`config.mk`:
```
export PLATFORM = asap7
export DESIGN_NAME = data_mem_responder
export DESIGN_NICKNAME = d
export VERILOG_FILES = /design/src/rtl/dmem_pkg.sv /design/src/rtl/dmem_array.sv /design/src/rtl/data_mem_responder.sv
export SDC_FILE = /design/constraint.sdc
export NUM_CORES = 2
export LEC_CHECK = 0
export BUFFER_PORTS_ARGS = -buffer_cell BUFx2_ASAP7_75t_R
export CAP_MARGIN = 20
export CORE_MARGIN = 1
export CORE_UTILIZATION = 70
export CORNER = BC
export CTS_BUF_LIST = BUFx8_ASAP7_75t_R
export DETAILED_ROUTE_END_ITERATION = 8
export PLACE_DENSITY_LB_ADDON = 0.08
export RECOVER_POWER = 100
export SLEW_MARGIN = 20
export SYNTH_ARGS = -nofsm -noshare
export SYNTH_HDL_FRONTEND = slang
export SYNTH_SLANG_ARGS = --single-unit
```
`constraint.sdc`:
```
# times in ps, capacitances in fF
create_clock -name clk -period 650 [get_ports clk]
set_input_delay 130 -clock clk [delete_from_list [all_inputs] [get_ports clk]]
set_output_delay 130 -clock clk [all_outputs]
set_load 1 [all_outputs]
```
`src/rtl/dmem_pkg.sv`:
```
// Shared definitions for the data-memory responder.
// Holds the default geometry (DEPTH/AW/DW), the access-counter width, the
// two-state controller encoding and a saturating-increment helper.
package dmem_pkg;

  localparam int DEPTH = 128;
  localparam int AW    = 7;
  localparam int DW    = 32;
  localparam int CNT_W = 16;

  typedef enum logic {
    CLEAR = 1'b0,
    READY = 1'b1
  } dmem_state_e;

  // Counters stop at all-ones instead of wrapping back to zero.
  function automatic logic [CNT_W-1:0] sat_inc(input logic [CNT_W-1:0] value);
    if (value == 16'hFFFF) begin
      return value;
    end else begin
      return value + 16'd1;
    end
  endfunction

endpackage

```
`src/rtl/dmem_array.sv`:
```
// Word storage for the data-memory responder.
// One synchronous write port and one asynchronous (combinational) read port.
// The array has no reset: contents change only through the write port.
// Ports:
//   clk    - clock, write happens on its rising edge
//   we     - write enable
//   waddr  - write word address
//   wdata  - write data
//   raddr  - read word address
//   rdata  - read data, combinational from raddr
module dmem_array #(
  parameter int AW = dmem_pkg::AW,
  parameter int DW = dmem_pkg::DW
) (
  input  logic          clk,
  input  logic          we,
  input  logic [AW-1:0] waddr,
  input  logic [DW-1:0] wdata,
  input  logic [AW-1:0] raddr,
  output logic [DW-1:0] rdata
);

  logic [DW-1:0] mem_r [0:(2**AW)-1];

  // Synchronous write port.
  always_ff @(posedge clk) begin
    if (we) begin
      mem_r[waddr] <= wdata;
    end
  end

  assign rdata = mem_r[raddr];

endmodule

```
`src/rtl/data_mem_responder.sv`:
```
// Single-cycle data memory seen by a simple core.
// After reset the array is zero-swept one word per edge (CLEAR), then the
// block honours reads (zero latency) and writes (one edge) in READY.
// Ports:
//   clk, rst_n      - clock and synchronous active-low reset
//   CEN, WEN, OEN   - access enable, write strobe, output enable (active-high)
//   A, D            - word address and write data
//   Q               - read data, 0 unless a read is being honoured
//   ready           - high while accesses are honoured
//   err             - sticky write+read conflict flag
//   rd_cnt, wr_cnt  - saturating counts of accepted reads and writes
module data_mem_responder #(
  parameter int DEPTH          = dmem_pkg::DEPTH,
  parameter int AW             = dmem_pkg::AW,
  parameter int DW             = dmem_pkg::DW,
  parameter int CLEAR_ON_RESET = 1
) (
  input  logic                       clk,
  input  logic                       rst_n,
  input  logic                       CEN,
  input  logic                       WEN,
  input  logic                       OEN,
  input  logic [AW-1:0]              A,
  input  logic [DW-1:0]              D,
  output logic [DW-1:0]              Q,
  output logic                       ready,
  output logic                       err,
  output logic [dmem_pkg::CNT_W-1:0] rd_cnt,
  output logic [dmem_pkg::CNT_W-1:0] wr_cnt
);

  import dmem_pkg::*;

  // Without the sweep the controller comes out of reset already in READY;
  // ready still stays low until the first edge with rst_n released.
  localparam dmem_state_e RST_STATE = (CLEAR_ON_RESET != 0) ? CLEAR : READY;

  dmem_state_e       state_r;
  dmem_state_e       state_nxt_s;
  logic [AW-1:0]     clr_ptr_r;
  logic [AW-1:0]     clr_ptr_nxt_s;
  logic              ready_r;
  logic              err_r;
  logic [CNT_W-1:0]  rd_cnt_r;
  logic [CNT_W-1:0]  wr_cnt_r;

  logic              rd_s;
  logic              wr_s;
  logic              conf_s;
  logic              arr_we_s;
  logic [AW-1:0]     arr_addr_s;
  logic [DW-1:0]     arr_wdata_s;
  logic [DW-1:0]     arr_rdata_s;

  // Next-state logic, access decode and the array write-port mux.
  always_comb begin
    state_nxt_s   = state_r;
    clr_ptr_nxt_s = clr_ptr_r;
    rd_s          = 1'b0;
    wr_s          = 1'b0;
    conf_s        = 1'b0;
    arr_we_s      = 1'b0;
    arr_addr_s    = A;
    arr_wdata_s   = D;
    case (state_r)
      CLEAR: begin
        arr_we_s      = 1'b1;
        arr_addr_s    = clr_ptr_r;
        arr_wdata_s   = '0;
        clr_ptr_nxt_s = clr_ptr_r + AW'(1);
        if (clr_ptr_r == AW'(DEPTH - 1)) begin
          state_nxt_s = READY;
        end else begin
          state_nxt_s = CLEAR;
        end
      end
      READY: begin
        state_nxt_s = READY;
        // ready_r gates access so the no-sweep variant ignores the first cycle.
        if (ready_r && CEN) begin
          rd_s   = OEN & ~WEN;
          wr_s   = WEN & ~OEN;
          conf_s = WEN & OEN;
        end else begin
          rd_s   = 1'b0;
          wr_s   = 1'b0;
          conf_s = 1'b0;
        end
        arr_we_s = wr_s;
      end
      default: begin
        state_nxt_s = CLEAR;
      end
    endcase
  end

  // Controller state, status flag and counters with synchronous reset.
  always_ff @(posedge clk) begin
    if (!rst_n) begin
      state_r   <= RST_STATE;
      clr_ptr_r <= '0;
      ready_r   <= 1'b0;
      err_r     <= 1'b0;
      rd_cnt_r  <= '0;
      wr_cnt_r  <= '0;
    end else begin
      state_r   <= state_nxt_s;
      clr_ptr_r <= clr_ptr_nxt_s;
      ready_r   <= (state_nxt_s == READY);
      if (conf_s) begin
        err_r <= 1'b1;
      end
      if (rd_s) begin
        rd_cnt_r <= sat_inc(rd_cnt_r);
      end
      if (wr_s) begin
        wr_cnt_r <= sat_inc(wr_cnt_r);
      end
    end
  end

  // A write presented in the same cycle as reset is dropped.
  dmem_array #(
    .AW (AW),
    .DW (DW)
  ) u_array (
    .clk   (clk),
    .we    (arr_we_s & rst_n),
    .waddr (arr_addr_s),
    .wdata (arr_wdata_s),
    .raddr (A),
    .rdata (arr_rdata_s)
  );

  // Read data is driven only for an honoured read, zero otherwise.
  always_comb begin
    if (rd_s) begin
      Q = arr_rdata_s;
    end else begin
      Q = '0;
    end
  end

  assign ready  = ready_r;
  assign err    = err_r;
  assign rd_cnt = rd_cnt_r;
  assign wr_cnt = wr_cnt_r;

endmodule

```
Word-level counts from Yosys, hierarchy flattened

Memories as Yosys holds them, arrays and structs flattened.
Cells that the tools add are included.

Register bits after elaboration: 41
Memory bits (writable): 4096
Word-level logic and storage cells: 38
Memories kept: 1

Add/sub/neg operators: 3
Equality and inequality tests: 3
Muxes and demuxes: 14
Bitwise logic cells: 9
Reduce and logical (&&, ||, !) cells: 3

Memories:

| memory        | depth | width | read ports | clocked after memory_dff | wr ports | line             | text |
|---|---|---|---|---|---|---|---|
| u_array.mem_r | 128   | 32    | 1          | 0                        | 1        | dmem_array.sv:23 | `logic [DW-1:0] mem_r [0:(2**AW)-1];` |

Operators with widths:

| cell                                           | count |
|---|---|
| two-way mux 32 bit                             | 2 |
| adder 16 x 1 -> 16 bit (second input constant) | 2 |
| equality test 16 bit (second input constant)   | 2 |
| two-way mux 1 bit                              | 9 |
| adder 7 x 1 -> 7 bit (second input constant)   | 1 |
| equality test 7 bit (second input constant)    | 1 |
| two-way mux 7 bit                              | 1 |
| inverter 1 bit                                 | 5 |
| AND 1 bit                                      | 4 |
| case mux 1 bit (2 select lines)                | 2 |
| AND reduction 2 bit                            | 2 |
| logical AND 1 bit                              | 1 |

Logic depth before layout (Yosys ltp)

Depth after elaboration: 7
Depth in mapped cells: 11

Modules after synthesis

Synthesis repeated with hierarchy kept, for this count alone.

Cell total of the unflattened synthesis: 21833
Area, all modules: 2763.916 um2

By module, submodules not included:

| module             | instances | cells an instance | area an instance (um2) | sequential area each (um2) |
|---|---|---|---|---|
| dmem_array         | 1         | 21511             | 2726.708               | 1194.394 |
| data_mem_responder | 1         | 322               | 37.208                 | 11.956 |

Worst setup path after synthesis

Ideal clock, no wire load.

Path kind: input -> output
Start point: input A[0]
End point: output Q[20]
Data arrival time: 336.2 ps
Required time: 520.0 ps
Path slack: 183.8 ps
Cell stages on the path: 9
Buffers on the path: 4
Cell sequence: BUFx6f BUFx3 BUFx2 BUFx2 OA211x2 OR4x1 OA211x2 OR3x1 AO222x2

Word-level cells in the longest chain between the ends: 2

RTL lines:

| what                  | line                      | text |
|---|---|---|
| start: declaration    | data_mem_responder.sv:23  | `input logic [AW-1:0] A,` |
| memory (128 x 32 bit) | --                        |  |
| two-way mux 32 bit    | data_mem_responder.sv:137 | `if (rd_s) begin` |
| end: declaration      | data_mem_responder.sv:25  | `output logic [DW-1:0] Q,` |

No other way between the ends.

Final worst setup path

Start point: input A[0]
End point: output Q[22]

Same word-level chain as after synthesis.

==> results.cfg <==
[final_layout]
fin_util_pct = 71.3
syn2layout_area_growth_pct = 1.47
final.fill_count = 20900
fin_nets = 21000
regArea_um2 = 1210
insertedDiodeCount = 0
drive_gt1_share_pct = 19.5
final_common_cell = AO21x1
layout_common_cells = 4421 x AO21x1, 4159 x NOR2x1, 4136 x DFFHQNx1
multi_input_area_um2 = 1320
fin_area_um2 = 2800

[drt]
dr_total_vias = 191000
post_drt_via_cell_ratio = 8.67
wire_per_inst_um = 3.13
first_iter_violations = 4917
drt_wl_total_um = 68900
drc = 0
ant_nets = 0
drtPass1Iterations = 8

[placement]
port_buffers = 109
place_ws_ps = 33.7
dpl_cell_area_um2 = 2700
place.gp.congestion = 0.610
dpl.hpwl_um = 43800

[die]
core_area_um2 = 3930
num_rows = 232
ios = 110
die_h_um = 64.8
dieArea_um2 = 4200
die_w_um = 64.8
initial_core_util_pct = 70.3

[timing]
rsz0062_at_grt = false
slew_violations = 52
worst_slack_ps = -17.5
hold_violations = 0
skew_ps = 7.80
slew_headroom_pct = -5.50
min_period_ps = 668
finalCritPeriodShare_pct = 103
worst_pin_slew_ps = 338
fmax_ghz = 1.50
finalSetupViolations = 10

[global_routing]
busiest_layer = M2
globalRoutem2Util_pct = 44.1
use_m3_pct = 39.0
grt_use_total_pct = 18.9
grt_max_degree = 100
grt-ovfl-total = 0
grt_pass1_wl_um = 98700
grt_pass1_vias = 163000
m4_usage_pct = 5.04

[cts]
clock_sinks = 4137
clock_latency_ps = 113
numCtsBuffers = 456
cts_max_path_buffers = 4
htree_levels = 5
clk_pin_slew_worst_paths_ps = 12
tritoncts = done
postCtsSetupBuffers = 0
cts_root_buffer = BUFx8

[pwr]
leakagePower_nw = 1820
power_mw = 19.1
ir_drop_uv = 2840
power.density_nw_per_um2 = 6820

[run]
cap_violations = 0

[logic_synthesis]
netlist_instances = 21900
syn_area_um2 = 2760
synth.avg_cell_area_um2 = 0.126
synth_warnings = 1
yosys.cell_types.count = 39
ys_ff_latch = 4137
ys_seq_area_share_pct = 43.7
syn_nets = 21900

[run_status]
violations = max-slew violations, negative setup slack
outcome = finished with violations

[critical_path]
crit_path_top_delay_cell = OA211x2
critical_path_class = in2out
cp.buffers_inverters = 4
critPathCaptureType = output port
crit_fanout = 67
slowest_delay_ps = 51
cp_top_family = compound AO/OA/AOI/OAI gates
worstPathRequired_ps = 520
cp.arrival_ps = 538
path_cells = BUFx8 -> BUFx6f -> BUFx6f -> OA211x2 -> OA21x2 -> OR4x1 -> OA21x2 -> AO21x1 -> AO221x1 -> BUFx2
crit_path_start_kind = primary input

[min_path]
hold_class = reg2reg
-- kinds of logic (layout without fill, tap and decap cells) --
family	after synthesis	count (layout)	synth area share, %
compound gates	6911	6911	24.9
simple gates	7148	7148	23.0
xor+xnor	13	13	0.0755
buf+inv	3651	3109	8.31
flops	4137	4137	43.7
-- layer usage --
layer  wire length, um  vias to the layer above
M7                   2                        -
M6                  59                        4
M5                2420                       63
M4               10500                     1367
M3               33200                    14400
M2               22700                   104000
M1                   -                    70800
-- metrics by stage --
step           std cells  setup TNS [ps]  hold WS [ps]
3_5_place_dp       21200               0          39.8
4_1_cts            22000               0          25.0
6_report           22000           -96.6          40.5
5_1_grt            22000               0          34.8
2_1_floorplan      21900               0          37.2
3_3_place_gp       21200               0          38.9
-- cells in the mapped netlist --
library cell	number	area, um2
OR2x2	236	20.6
AO31x2	2	0.467
BUFx4f	12	1.40
OAI22x1	1	0.146
AND2x2	377	33.0
AND3x1	115	10.1
NOR2x1	4106	359
OR3x1	114	9.97
AO221x1	33	4.81
BUFx2	1690	123
AO211x2	3	0.700
AOI21x1	63	7.35
OA222x2	1	0.175
INVx2	2	0.117
AOI211x1	166	29.0
BUFx3	417	36.5
AOI221x1	1	0.204
BUFx6f	10	1.46
OA33x2	24	3.50
AO222x2	14	2.45
OA211x2	1688	197
DFFHQNx1	4137	1210
INVx1	1519	66.4
NAND2x1	1713	150
OA221x2	2	0.467
AO33x2	63	9.19
AO21x1	4421	387
NOR2x2	56	8.16
OR5x1	24	2.80
XNOR2x2	13	2.08
OR4x1	371	37.9
OAI21x1	68	7.93
NAND3x1	1	0.160
AO32x1	48	5.60
OA21x2	312	31.8
BUFx12f	1	0.262
AND4x1	20	2.04
NAND2x2	15	2.19
AO22x1	1	0.131
-- power breakdown --
part | total [mW] | switching [mW] | internal, mW | leakage (nW)
sequential | 10.0 | 0.137 | 9.89 | 521
combinational | 1.47 | 0.747 | 0.723 | 1200
clock | 7.63 | 3.47 | 4.16 | 94.2
-- registers in the layout, indices dropped and copies added (netlist names) --
signal / flops
rd_cnt: 16
ready: 1
clr_ptr_r: 7
wr_cnt: 16
u_array.mem_r: 4096
err: 1
-- repair_timing --
item | CTS | global route
setup endpoints to repair | 21 | 0
resized for setup | 2 | 0
hold buffers | 0 | 0
-- worst register-to-register path, stage delays in order, from the launching register on --
cell	delay [ps]
DFFHQNx2	73
INVx3	32
NAND2x1	68
AOI221x1	60
NAND2x1	89
NOR2x1	105
BUFx2	88
NOR2x1	55
AO21x1	15
-- cell type report --
class	instances	area share, %
well taps	698	0.726
repair buffers	789	2.56
multi-input cells	14100	47.2
flip-flops and latches	4137	43.1
inverters	1521	2.38
clock buffers	592	3.70
clock inverters	207	0.346
-- path summary, 6_finish.rpt --
check / startpoint / endpoint / slack, ps / cells past startpoint
worst max-delay path: A[0] / Q[22] / -18 / 10
worst min-delay path: wr_cnt[15]$_SDFFE_PN0P_ / wr_cnt[15]$_SDFFE_PN0P_ / 40 / 1
worst max register to register: ready$_SDFF_PN0_ / u_array.mem_r[107][2]$_DFFE_PP_ / 52 / 8
worst min register to register: wr_cnt[15]$_SDFFE_PN0P_ / wr_cnt[15]$_SDFFE_PN0P_ / 40 / 1
(Power assumes the default switching activity.)
